## src/rtl/serial_paralelo.sv

```systemverilog
// rtl/serial_paralelo.sv - single-lane MSB-first deserializer with COM-based byte alignment
// Hunts for COM, confirms COM_COUNT aligned COMs, then strobes out one byte every 8 clocks.
module serial_paralelo #(
    parameter logic [7:0] COM       = 8'hBC,
    parameter int         COM_COUNT = 4
) (
    input  logic       clk_32f,
    input  logic       reset,
    input  logic       data_in,
    output logic [7:0] data_out,
    output logic       byte_stb,
    output logic       valid_out,
    output logic       active
);

    typedef enum logic [1:0] {
        SEARCH    = 2'd0,
        ALIGN     = 2'd1,
        ACTIVE_ST = 2'd2
    } state_t;

    localparam logic [3:0] COM_CNT_MAX = 4'(COM_COUNT);

    state_t     state_q, state_d;
    logic [7:0] sr_q;
    logic [2:0] bit_cnt_q, bit_cnt_d;
    logic [3:0] com_cnt_q, com_cnt_d;
    logic [7:0] data_out_q, data_out_d;
    logic       byte_stb_q, byte_stb_d;
    logic       valid_q, valid_d;
    logic       active_q, active_d;
    logic       is_com;
    logic       boundary;

    // The shifter runs through reset; its contents are re-qualified by the search anyway.
    always_ff @(posedge clk_32f) begin
        sr_q <= {sr_q[6:0], data_in};
    end

    assign is_com   = (sr_q == COM);
    assign boundary = (bit_cnt_q == 3'd0);

    always_ff @(posedge clk_32f) begin
        if (reset) begin
            state_q    <= SEARCH;
            bit_cnt_q  <= 3'd0;
            com_cnt_q  <= 4'd0;
            data_out_q <= 8'h00;
            byte_stb_q <= 1'b0;
            valid_q    <= 1'b0;
            active_q   <= 1'b0;
        end else begin
            state_q    <= state_d;
            bit_cnt_q  <= bit_cnt_d;
            com_cnt_q  <= com_cnt_d;
            data_out_q <= data_out_d;
            byte_stb_q <= byte_stb_d;
            valid_q    <= valid_d;
            active_q   <= active_d;
        end
    end

    // Anchoring loads 1 so the counter wraps to 0 exactly 8 clocks after the detecting cycle.
    always_comb begin
        state_d   = state_q;
        com_cnt_d = com_cnt_q;
        bit_cnt_d = bit_cnt_q + 3'd1;
        case (state_q)
            SEARCH: begin
                if (is_com) begin
                    bit_cnt_d = 3'd1;
                    com_cnt_d = 4'd1;
                    state_d   = (COM_CNT_MAX <= 4'd1) ? ACTIVE_ST : ALIGN;
                end
            end
            ALIGN: begin
                if (boundary) begin
                    if (!is_com) begin
                        state_d   = SEARCH;
                        com_cnt_d = 4'd0;
                    end else if (com_cnt_q >= COM_CNT_MAX - 4'd1) begin
                        com_cnt_d = COM_CNT_MAX;
                        state_d   = ACTIVE_ST;
                    end else begin
                        com_cnt_d = com_cnt_q + 4'd1;
                    end
                end
            end
            ACTIVE_ST: begin
                state_d = ACTIVE_ST;
            end
            default: begin
                state_d   = SEARCH;
                com_cnt_d = 4'd0;
            end
        endcase
    end

    always_comb begin
        data_out_d = data_out_q;
        valid_d    = valid_q;
        byte_stb_d = 1'b0;
        active_d   = (state_d == ACTIVE_ST);
        if (state_q == ACTIVE_ST && boundary) begin
            data_out_d = sr_q;
            byte_stb_d = 1'b1;
            valid_d    = !is_com;
        end
    end

    assign data_out  = data_out_q;
    assign byte_stb  = byte_stb_q;
    assign valid_out = valid_q;
    assign active    = active_q;

endmodule

```

## config.mk

```make
export PLATFORM = asap7
export DESIGN_NAME = serial_paralelo
export DESIGN_NICKNAME = d
export VERILOG_FILES = /design/src/rtl/serial_paralelo.sv
export SDC_FILE = /design/constraint.sdc
export NUM_CORES = 1
export LEC_CHECK = 0
export ABC_AREA = 1
export BUFFER_PORTS_ARGS = -buffer_cell BUFx4_ASAP7_75t_R
export CORE_ASPECT_RATIO = 0.5
export CORE_MARGIN = 2
export CORE_UTILIZATION = 50
export CORNER = TC
export CTS_CLUSTER_SIZE = 20
export DETAILED_ROUTE_END_ITERATION = 8
export GPL_TIMING_DRIVEN = 0
export PLACE_DENSITY = 0.71
export SYNTH_ARGS = -nofsm -noshare
export SYNTH_HDL_FRONTEND = slang
export SYNTH_SLANG_ARGS = --single-unit
```

## constraint.sdc

```tcl
# times in ps, capacitances in fF
create_clock -name clk_32f -period 450 [get_ports clk_32f]
set_input_delay 90 -clock clk_32f [delete_from_list [all_inputs] [get_ports clk_32f]]
set_output_delay 90 -clock clk_32f [all_outputs]
set_load 1 [all_outputs]
```

### After elaboration in Yosys (flattened, before gate mapping)

Index checks and enable logic that the tools add are counted.

* bits of input ports: 3
* bits in registers: 28
* logic and storage cells: 36

* reductions and logical operators: 5
* $lt $le $gt $ge: 1
* bitwise logic cells: 1
* add/subtract/negate cells: 2
* equality and inequality tests: 6
* muxes and demuxes: 13

Operators by type and width (count)
* 2-to-1 mux 4 bit: 4
* one-hot mux 4 bit (3 select lines): 1
* equality test 8 bit (second input constant): 1
* 2-to-1 mux 2 bit: 4
* 2-to-1 mux 3 bit: 2
* one-hot mux 2 bit (3 select lines): 1
* adder 4 x 1 -> 4 bit (second input constant): 1
* equality test 2 bit (second input constant): 2
* greater-or-equal comparator 4 x 2 -> 1 bit (second input constant): 1
* != test 2 bit (second input constant): 2
* adder 3 x 1 -> 3 bit (second input constant): 1
* zero test 3 bit: 1
* AND reduction 3 bit: 1
* equality test 2 x 1 -> 1 bit (second input constant): 1
* zero test 2 bit: 1
* logical AND 1 bit: 1
* zero test 1 bit: 1
* 2-to-1 mux 1 bit: 1
* NOT 1 bit: 1

### Depth between registers and ports, before layout

Gate-level depths: netlist (run 1).

* depth after elaboration: 6
* mapped depth: 7
* depth with buffers taken out: 7

### Worst setup path after synthesis (run 1)

No wires, ideal clock.

* path kind: reg-to-reg
* start point: register bit_cnt_q[0]
* end point: register valid_q (netlist: valid_out)
* buffers on the path: 1
* data required time: 428.9 ps
* cell stages (with the launch flop): 6
* library setup time: 21.1 ps
* data arrival time: 195.6 ps
* period minus slack after synthesis: 216.7 ps
* setup slack: 233.3 ps
* cell sequence: DFFHQNx1 NAND3x2 NOR2x2 BUFx6f OR3x1 OAI21x1

* word-level cells in the longest chain between the ends: 2

Ends and longest elaborated chain
* start: declaration: RTL line 26 `logic [2:0] bit_cnt_q, bit_cnt_d;`
* start signal: assignment: RTL line 54 `bit_cnt_q <= bit_cnt_d;`
* zero test 3 bit: RTL line 41 `assign boundary = (bit_cnt_q == 3'd0);`
* logical AND 1 bit: RTL line 104 `if (state_q == ACTIVE_ST && boundary) begin`
* end signal: assignment: RTL line 58 `valid_q <= valid_d;`
* end: declaration: RTL line 30 `logic valid_q, valid_d;`

No other way between the ends.
A chain may end at the register's enable or synchronous reset.

==> results of run 1 <==
## flip-flops by register name, summed over array words and instances (netlist names)
register / count
com_cnt_q: 3
valid_out: 1
bit_cnt_q: 3
byte_stb: 1
sr_q: 8
state_q: 2
data_out: 8
## cell type report
class	count	area (sq um)	area share [%]
repair buffers	13	1.33	6.98
plain buffers	2	0.219	1.15
multi-input cells	70	7.35	38.7
clock inverters	1	0.0729	0.384
well taps	28	0.816	4.30
flip-flops and latches	26	7.58	39.9
inverters	29	1.41	7.44
clock buffers	3	0.219	1.15
## through the flow
step,std cells,utilization [%]
floorplan,127,-
detailed placement,168,61.5
global route,172,62.5
global placement,168,61.5
finish,172,62.5
CTS,172,62.5
## cell usage in the layout, fill, tap and decap left out, types with 2 or more instances in the layout
master | Yosys | routed
AOI21x1 | 5 | 5
OAI21x1 | 5 | 5
OA211x2 | 9 | 9
BUFx4 | 0 | 13
OA21x2 | 5 | 5
NOR2x1 | 14 | 14
INVx3 | 1 | 2
INVx2 | 4 | 4
NAND2x1 | 19 | 19
AND2x2 | 3 | 3
BUFx2 | 1 | 4
NAND2x2 | 2 | 2
INVx1 | 23 | 23
OR3x1 | 3 | 3
DFFHQNx1 | 26 | 26
## layer usage
| layer | global-route usage (%) | routed length, um |
|---|---|---|
| M2 | 7.07 | 109 |
| M3 | 5.70 | 107 |
| M4 | 1.85 | 13 |
| M5 | 0.501 | 3 |
| M6 | 0 | 0 |
| M7 | 0 | 0 |
## worst register-to-register path: cells and delay by family (launching register included)
family | cells | stage delay, ps
compound gates | 1 | 9
buf+inv | 1 | 32
flops | 1 | 80
simple gates | 3 | 101
## logic make-up (layout without fill, tap and decap cells)
| group | after synthesis | after routing | share of synthesized area (%) |
|---|---|---|---|
| compound gates | 24 | 24 | 16.5 |
| buf+inv | 31 | 48 | 9.86 |
| simple gates | 45 | 45 | 26.9 |
| xor+xnor | 1 | 1 | 0.968 |
| flops | 26 | 26 | 45.8 |
## path summary, 6_finish.rpt
| check | endpoint | cells past startpoint | slack [ps] |
|---|---|---|---|
| max | active | 2 | 184 |
| min | sr_q[0] | 1 | 39 |
| max reg2reg | valid_out | 5 | 219 |
| min reg2reg | sr_q[4] | 1 | 57 |
## power by group
part / leakage (nW) / total, mW / internal, mW / switching [mW]
sequential: 5.79 / 0.0710 / 0.0685 / 0.00248
combinational: 12.2 / 0.00717 / 0.00323 / 0.00392
clock: 0.281 / 0.0290 / 0.00793 / 0.0211
total: 18.3 / 0.107 / 0.0797 / 0.0275
==> impl_results.md, run 1 <==
* Post-synth top cells: 26 x DFFHQNx1, 23 x INVx1, 19 x NAND2x1
* Slew headroom at 82.2%
* ANT cells at 0
* Hpwl dp at 187 um
* Startpoint types: register
* Setup Viol. Count Final at 0
* CP startpoint: state_q[1]
* Post-Syn Nets at 130
* GPL Wtd Cong at 0.524
* Worst path required time at approximately 360 ps
* IR Drop Worst-Case VDD at 1.21 mV
* Area Overhead vs Synth at 14.7%
* Wire per inst at 1.36 um
* I/O pins at 14
* Core Box Area at ~30 sq um
* Post-CTS setup buffers at 0
* Worst Hold Class: in -> reg
* Filler cells at about 180
* Post-synth cell types at 21
* Setup ws final at 184 ps
* Max clock buf depth at 2
* Max_cap viols at 0
* Die Span X at 12.1 um
* Run status: completed
* Final TNS setup at 0 ps
* Antenna-violating nets left at 0
* Hold Buf Count CTS at 0
* Buf/Inv on CP at 2
* Ys async rst share at 0%
* DR iter-0 viols at 34
* Clock skew at about 5.4 ps
* Hold Startpoint: data_in
* Aggregate routed wire length at 234 um
* Placement row count at 14
* Synth Cell Area at 16.6 sq um
* Global-route wire length before repair at 386 um
* Worst-path cell chain: INVx5 -> BUFx4
* Die area at 98.0 sq um
* Synthesis-stage register bit count at 26
* Slew Limit Fails at 0
* Routed vias at 943
* CP max FO at 4
* CTS tree: done
* Critical path's largest stage delay at 79 ps
* Worst path slowest cell: DFFHQNx1
* Root Buffer: BUFx2
* CTS buffer count at 3
* Drt first pass iters at 3
* Vias per Instance at 5.48
* Largest net degree at the start of global routing at 16
* Pleak at 18.3 nW
* Top cell type's share of synthesized area at between 40% and 50%
* Top delay family on crit path: flip-flops
* Vias in the first global route at 861
* Synth top area cells: DFFHQNx1 46%, NAND2x1 10%, NOR2x1 7.4%, OA211x2 6.3%, INVx1 6.1%
* Post-synth top area cell: DFFHQNx1
* Max Clk Rate at roughly 3.8 GHz
* Post-synthesis area per instance at 0.130 sq um
* Reg2reg start: bit_cnt_q[0]
* Grt ovf at 0
* Global-route usage over all layers at 3.10%
* Die Y at 8.07 um
* WHS at 39.0 ps
* Worst slack, placed at approximately 220 ps
* I/O Buffers at 13
* Clk Latency, worst-skew pair at 51 ps
* P per Cell Area at 5640 nW/um^2
* Least-Margin Pin Slew at 56.9 ps
* Post_cts resized at 0
* Post-route design area at between 15 and 20 sq um
* Fin. Hold Viols at 0
* Worst setup EP type: output pin
* Layout net count at 148
* Register area share after synthesis at 45.8%
* Most common cell in the netlist: DFFHQNx1
* Ys flop type: DFFHQNx1
* Num Clock Sinks at 26
* Final period util at 59.1%
* H-tree lvl count at 1
* Clock period minus worst slack at 266 ps
* Initial Util at 54.5%
* Worst Path Arrival at 176 ps
* Dpl cell area at 18.7 sq um
* Share of cells above drive strength 1 at 32.6%
* Yosys warns at 1
* RSZ-0062 raised after global routing: no
* DRC at 0
* Power, Total at roughly 0.11 mW
* Mapped Cells at 127
* CP Class: reg -> out
* Worst-path clk slew at 46 ps
Power figures use the tool's default switching activity.
==> inputs of run 2 (changes only) <==
==> config.mk (replaced) <==
export PLATFORM = asap7
export DESIGN_NAME = serial_paralelo
export DESIGN_NICKNAME = d
export VERILOG_FILES = /design/src/rtl/serial_paralelo.sv
export SDC_FILE = /design/constraint.sdc
export NUM_CORES = 1
export LEC_CHECK = 0
export ABC_AREA = 0
export BUFFER_PORTS_ARGS = -buffer_cell BUFx4_ASAP7_75t_R
export CORE_MARGIN = 2
export CORE_UTILIZATION = 50
export CORNER = TC
export CTS_CLUSTER_SIZE = 20
export DETAILED_ROUTE_END_ITERATION = 8
export GPL_TIMING_DRIVEN = 0
export PLACE_DENSITY = 0.75
export SYNTH_ARGS = -nofsm -noshare
export SYNTH_HDL_FRONTEND = slang
export SYNTH_SLANG_ARGS = --single-unit
==> constraint.sdc (replaced) <==
# times in ps, capacitances in fF
create_clock -name clk_32f -period 240 [get_ports clk_32f]
set_input_delay 48 -clock clk_32f [delete_from_list [all_inputs] [get_ports clk_32f]]
set_output_delay 48 -clock clk_32f [all_outputs]
set_load 1 [all_outputs]
==> run 2 against run 1 <==
Compared with the run above:
- the flow now finishes with violations (setup timing)
- total power increased by 87%
- synthesized cell count decreased by 17%
- highest routed layer unchanged
- die area decreased by 10%
- largest cell class unchanged
- via count increased by 1.2%
- largest power group unchanged
- final area decreased by 5.1%
==> impl_results.md, run 2 <==
* Final period util at 102%
* Final core utilization at 66.4% (+3.9 points)
* Post-synth top area cell: DFFHQNx1
* I/O pins at 14 (unchanged)
* Top delay family on crit path: simple AND/OR/NAND/NOR gates
* Worst path slowest cell: DFFHQNx1
* CP Class: reg -> reg
* CP max FO at 4 (unchanged)
* NetSw at 0.0489 mW (+78%)
* Register area share after synthesis at 52.3% (+6.5 points)
* Reg2reg setup slack at -5 ps (-224 ps)
* RSZ-0062 raised after global routing: yes
* Antenna-violating nets left at 0 (unchanged)
* Cell-internal power at 0.151 mW (+90%)
* Vias per Instance at 5.64 (+3.0%)
* Area Overhead vs Synth at 24.2%
* Synthesis-stage register bit count at 26 (unchanged)
* H-tree lvl count at 1 (unchanged)
* Ys flop type: DFFHQNx1
* Worst slack, placed at -23.3 ps (-241 ps)
* Global-route usage over all layers at 3.33% (+0.23 points)
* Failing checks: setup timing
* DR iter-0 viols at 38 (+12%)
* Worst setup EP type: register
* Synth top area cells: DFFHQNx1 52%, OA211x2 8.0%, NAND2x1 7.2%, INVx1 6.3%, AND3x1 3.0%
* Most common cell in the netlist: DFFHQNx1
* Most common cell after layout, fill and taps aside: DFFHQNx1
* Sequential share of power at 65.8% (-0.4 points)
* Ys async rst share at 0% (unchanged)
* Power, Total at 0.200 mW (+87%)
* Layout net count at 135 (-8.8%)
* Post-synthesis area per instance at 0.137 sq um (+4.9%)
* Fin. Hold Viols at 0 (unchanged)
* Pleak at 17.5 nW (-4.3%)
* Max Clk Rate at 4.08 GHz
* Final TNS setup at -6.89 ps (-6.89 ps)
* P per Cell Area at 11100 nW/um^2 (+97%)
* Placement row count at 19 (+5)
* Worst path required time at 292 ps (-68 ps)
* DRC at 0 (unchanged)
* Drt first pass iters at 3 (unchanged)
* Slew Limit Fails at 0 (unchanged)
* Setup Viol. Count Final at 2 (+2)
* Die Span X at 9.39 um (-23%)
* Vias in the first global route at 932 (+8.2%)
* Dpl cell area at 17.0 sq um (-9.2%)
* Buf/Inv on CP at 1 (-1)
* Aggregate routed wire length at 227 um (-3.0%)
* GRT Max-Usage Layer: M2
* Mapped Cells at 106 (-17%)
* Core Box Area at 27.1 sq um (-11%)
* Logic pwr share at 7.2% (+0.5 points)
* Commonest cells after routing, fill and taps aside: 26 x DFFHQNx1, 21 x INVx1, 13 x BUFx4, 12 x NAND2x1, 10 x OA211x2
* Initial Util at 53.4% (-1.0 points)
* Critical path's largest stage delay at 68 ps (-12 ps)
* Post-synth top cells: 26 x DFFHQNx1, 21 x INVx1, 12 x NAND2x1
* Grt ovf at 0 (unchanged)
* Startpoint types: register
* Clock skew at 5.27 ps (-0.154 ps)
* Clk Latency, worst-skew pair at 51 ps (about the same)
* Largest net degree at the start of global routing at 20 (+4)
* CTS tree: done
* Num Clock Sinks at 26 (unchanged)
* Clock period minus worst slack at 245 ps
* Worst Path Arrival at 297 ps (+121 ps)
* Yosys warns at 1 (unchanged)
* Post-synth cell types at 25 (+19%)
* Setup ws final at -4.98 ps (-189 ps)
* Hpwl dp at 172 um (-8.0%)
* Global-route wire length before repair at 394 um (+2.1%)
* Worst Hold Class: in -> reg
* Routing usage on M4 at 1.74% (-0.11 points)
* Run status: finished with violations
* GPL Wtd Cong at 0.495 (-5.7%)
* Die area at 88.1 sq um (-10%)
* Wire per inst at 1.34 um (-1.3%)
* Worst-path clk slew at 45 ps (about the same)
* Least-Margin Pin Slew at 55.0 ps (-1.91 ps)
* Post-route design area at 18.0 sq um (-5.1%)
* Max_cap viols at 0 (unchanged)
* ANT cells at 0 (unchanged)
* Synth Cell Area at 14.5 sq um (-12%)
* Slew headroom at 82.8% (+0.60 points)
* Post-Syn Nets at 109 (-16%)
* Clk pwr share at 26.9% (-0.2 points)
* Die Y at 9.39 um (+16%)
* Routed vias at 954 (+1.2%)
* Top cell type's share of synthesized area at 52.3% (+6.5 points)
* GR Util M3 at 6.44% (+0.75 points)
* Switching share of power at 24.5% (-1.2 points)
* I/O Buffers at 13 (unchanged)
* IR Drop Worst-Case VDD at 5.37 mV (+340%)
* Max clock buf depth at 2 (unchanged)
* Root Buffer: BUFx2
* Worst-path cell chain: INVx2 -> OR4x1 -> OR4x2 -> AO32x1 -> AO33x2
* Share of cells above drive strength 1 at 40.5% (+7.8 points)
* CTS buffer count at 3 (unchanged)
* GR M2 Demand/Resource at 6.86% (-0.21 points)
run 2: cell types whose count changed after synthesis, moves of 2 or more:
cell and delta:
OAI21x1 -3, INVx1 -2, AOI211x1 +2, BUFx2 +2
OA21x2 -2, AND3x1 +5, OR4x1 +3, AOI21x1 -4
NOR2x1 -12, NAND2x1 -7, NAND2x2 -2, OR3x1 -2
INVx2 -2
run 2: metal layers:
layer | wire, um | part of all wire (%)
M7 | 0 | 0
M6 | 0 | 0
M5 | 6 | 2.6
M4 | 20 | 8.8
M3 | 109 | 48
M2 | 90 | 40
run 2: metrics by stage:
step	hold slack [ps]	cells
5_1_grt	5.46	169
3_3_place_gp	52.5	157
4_1_cts	5.96	168
6_report	7.30	169
2_1_floorplan	37.4	106
3_5_place_dp	52.8	157
run 2: cell families (layout without fill, tap and decap cells):
| logic type | Yosys count | count (layout) | share of synthesized area (%) |
|---|---|---|---|
| and+or+nand+nor | 30 | 30 | 19.6 |
| buffers and inverters | 28 | 53 | 9.65 |
| DFF | 26 | 26 | 52.3 |
| AOI/OAI and AO/OA | 21 | 21 | 17.4 |
| xor gates and xnor gates | 1 | 1 | 1.11 |
run 2: worst paths after layout:
kind | startpoint | to | cells past startpoint
max | sr_q[6] | com_cnt_q[1] | 5
min | reset | bit_cnt_q[0] | 2
max reg2reg | sr_q[6] | com_cnt_q[1] | 5
min reg2reg | sr_q[4] | sr_q[5] | 1
run 2: cell type report:
type	count	area, sq um
inverters	25	1.18
well taps	38	1.11
repair buffers	22	2.10
plain buffers	2	0.160
fillers	147	9.13
clock inverters	1	0.0729
multi-input cells	52	5.60
clock buffers	3	0.219
flip-flops and latches	26	7.58
run 2: power groups by stage:
stage	sequential [mW]	clock [mW]	combinational [mW]
floorplan	0.138	0	0.00846
CTS	0.132	0.0551	0.0142
global route	0.132	0.0586	0.0151
global placement	0.138	0	0.0104
finish	0.132	0.0538	0.0145
detailed placement	0.138	0	0.0105
run 2: what timing repair did:
item,in CTS,in global routing
resized for setup,0,1
gates cloned,0,0
endpoints found under the setup margin,13,3
setup buffers,7,1
endpoints found under the hold margin,1,0
hold buffers,1,0
pin swaps,4,6
==> inputs of run 3 (changes only) <==
--- a/config.mk
+++ b/config.mk
@@ -7,13 +7,15 @@
 export LEC_CHECK = 0
 export ABC_AREA = 0
 export BUFFER_PORTS_ARGS = -buffer_cell BUFx4_ASAP7_75t_R
-export CORE_MARGIN = 2
-export CORE_UTILIZATION = 50
+export CELL_PAD_IN_SITES_DETAIL_PLACEMENT = 0
+export CELL_PAD_IN_SITES_GLOBAL_PLACEMENT = 1
+export CORE_ASPECT_RATIO = 0.5
+export CORE_UTILIZATION = 40
 export CORNER = TC
 export CTS_CLUSTER_SIZE = 20
 export DETAILED_ROUTE_END_ITERATION = 8
 export GPL_TIMING_DRIVEN = 0
-export PLACE_DENSITY = 0.75
+export PLACE_DENSITY_LB_ADDON = 0.1
 export SYNTH_ARGS = -nofsm -noshare
 export SYNTH_HDL_FRONTEND = slang
 export SYNTH_SLANG_ARGS = --single-unit
==> run 3 against run 2 <==
Compared with the run above:
- the flow still finishes with violations (setup timing)
- clock skew down 0.29 ps
- non-clock buffer count is 1 higher
- utilization decreased by 14 points
- via count decreased by 4.3%
- global-route usage up 1.5 points
- final area fell by 0.81%
==> impl_results.md, run 3 (same netlist as run 2, synthesis figures left out) <==
* Post-route design area at 17.9 sq um (-0.81%)
* Die Span X at 10.5 um (+12%)
* FF+latch area at 7.58 sq um (unchanged)
* DR iter-0 viols at 12 (-68%)
* RSZ-0062 raised after global routing: yes
* CTS buffer count at 3 (unchanged)
* Max_cap viols at 0 (unchanged)
* Grt ovf at 0 (unchanged)
* Global-route usage over all layers at 4.78% (+1.5 points)
* Initial Util at 42.3% (-11 points)
* Layout net count at 136 (+0.74%)
* Root Buffer: BUFx2
* Final period util at 100% (-2.0 points)
* Antenna-violating nets left at 0 (unchanged)
* WL M2 at 96 um (+6.7%)
* Failing checks: setup timing
* Worst path required time at 295 ps (+2 ps)
* ANT cells at 0 (unchanged)
* Clk Latency, worst-skew pair at 52 ps (about the same)
* Placement row count at 15 (-4)
* CP startpoint: sr_q[6]
* Setup Viol. Count Final at 1 (-1)
* Die Y at 6.26 um (-33%)
* Clock period minus worst slack at 240 ps (-4.81 ps)
* Multi-input logic area at 5.60 sq um (unchanged)
* Fin. Hold Viols at 0 (unchanged)
* Routed vias at 913 (-4.3%)
* P per Cell Area at 11300 nW/um^2 (+1.6%)
* Filler cells at 180 (+22%)
* CP Class: reg -> reg
* Worst setup EP type: register
* Largest net degree at the start of global routing at 16 (-20%)
* Drt first pass iters at 3 (unchanged)
* Slew Limit Fails at 0 (unchanged)
* Worst Path Arrival at 295 ps (-2 ps)
* Startpoint types: register
* Reg2reg start: sr_q[6]
* Final TNS setup at -0.174 ps (+6.72 ps)
* Core Box Area at 34.3 sq um (+26%)
* RR Endpoint: com_cnt_q[1]
* Top Layer Used: M5
* Run status: finished with violations
* Worst setup path endpoint: com_cnt_q[1]
* Critical path depth in cells at 5 (unchanged)
* Commonest cells after routing, fill and taps aside: 26 x DFFHQNx1, 21 x INVx1, 13 x BUFx4, 12 x NAND2x1
* Wire per inst at 1.31 um (-2.6%)
* DRC at 0 (unchanged)
* Area Overhead vs Synth at 23.2%
* Max clock buf depth at 2 (unchanged)
* Worst Hold Class: in -> reg
* Share of cells above drive strength 1 at 40.9% (+0.45 points)
* Worst-path cell chain: INVx2 -> OR4x1 -> OR4x2 -> AO32x1 -> AO33x2
* I/O Buffers at 13 (unchanged)
* Critical path's largest stage delay at 66 ps (-2 ps)
* GPL Wtd Cong at 0.487 (-1.6%)
* Reg2reg setup slack at -0.2 ps (+5 ps)
* CTS tree: done
* Buf/Inv on CP at 1 (unchanged)
* Hpwl dp at 163 um (-5.3%)
* Num Clock Sinks at 26 (unchanged)
* Aggregate routed wire length at 212 um (-6.6%)
* Pleak at 17.6 nW (+0.43%)
* M3 WL post-DR at 92 um (-16%)
* Clock skew at 4.98 ps (-0.291 ps)
* Worst-path clk slew at 46 ps (about the same)
* Least-Margin Pin Slew at 55.8 ps (+0.830 ps)
* I/O pins at 14 (unchanged)
* Top delay family on crit path: simple AND/OR/NAND/NOR gates
* Vias per Instance at 5.64 (-0.16%)
* Vias in the first global route at 898 (-3.6%)
* Setup ws final at -0.174 ps (+4.81 ps)
* CP max FO at 5 (+1)
* Routed wl M4 at 18 um (-10%)
* R2r worst-path depth at 5 (unchanged)
* Die area at 65.8 sq um (-25%)
* Slew headroom at 82.6% (-0.26 points)
* Worst path slowest cell: DFFHQNx1
* Most common cell after layout, fill and taps aside: DFFHQNx1
* IR Drop Worst-Case VDD at 3.20 mV (-41%)
* Dpl cell area at 16.8 sq um (-1.4%)
* H-tree lvl count at 1 (unchanged)
* Global-route wire length before repair at 379 um (-3.8%)
* Max Clk Rate at 4.16 GHz (+2.0%)
## run 3: cell types whose count changed in the layout (fill, tap and decap cells not counted)
| cell | delta |
|---|---|
| BUFx3 | +1 |
## run 3: repair_timing
action | in CTS | in global routing
endpoints found under the hold margin | 1 | 0
pin swaps | 4 | 5
setup buffers | 9 | 0
hold buffers | 1 | 0
gates resized for setup | 0 | 1
setup endpoints to repair | 13 | 12
cloned | 0 | 0
## run 3: final cells by class
cell class | instances | area share (%)
sequential | 26 | 42.4
clock buffer | 3 | 1.22
inverter | 25 | 6.61
tap | 30 | 4.89
clock inverter | 1 | 0.408
buffer | 2 | 0.897
timing repair buffer | 23 | 12.2
multi-input combinational | 52 | 31.3
## run 3: worst min path at each step
stage,start,to,slack (ps),depth (start not counted)
global placement,sr_q[6],sr_q[7],53,1
finish,reset,bit_cnt_q[0],5,2
CTS,reset,bit_cnt_q[0],4,2
floorplan,data_in,sr_q[0],37,0
global route,reset,bit_cnt_q[0],1,2
detailed placement,sr_q[6],sr_q[7],53,1
## run 3: per-layer routing
metal,GRT usage (%),vias up
M7,0,-
M6,0,0
M5,1.37,0
M4,2.96,8
M3,9.28,33
M2,9.76,471
M1,-,401
## run 3: report_power, final
group	switching [mW]	internal (mW)
combinational	0.00724	0.00797
sequential	0.00262	0.129
clock	0.0400	0.0149
total	0.0499	0.152
## run 3: metrics by stage
step | std cells | worst slack (ps) | hold slack, ps | utilization [%] | power, mW
finish | 162 | -0.174 | 4.59 | 52.1 | 0.202
global route | 162 | -6.12 | 1.34 | 52.1 | 0.209
CTS | 163 | -4.60 | 4.50 | 52.1 | 0.203
detailed placement | 149 | -23.8 | 52.8 | 48.8 | 0.149
global placement | 149 | -22.9 | 52.6 | 48.8 | 0.149
floorplan | 106 | -13.0 | 37.4 | - | 0.146
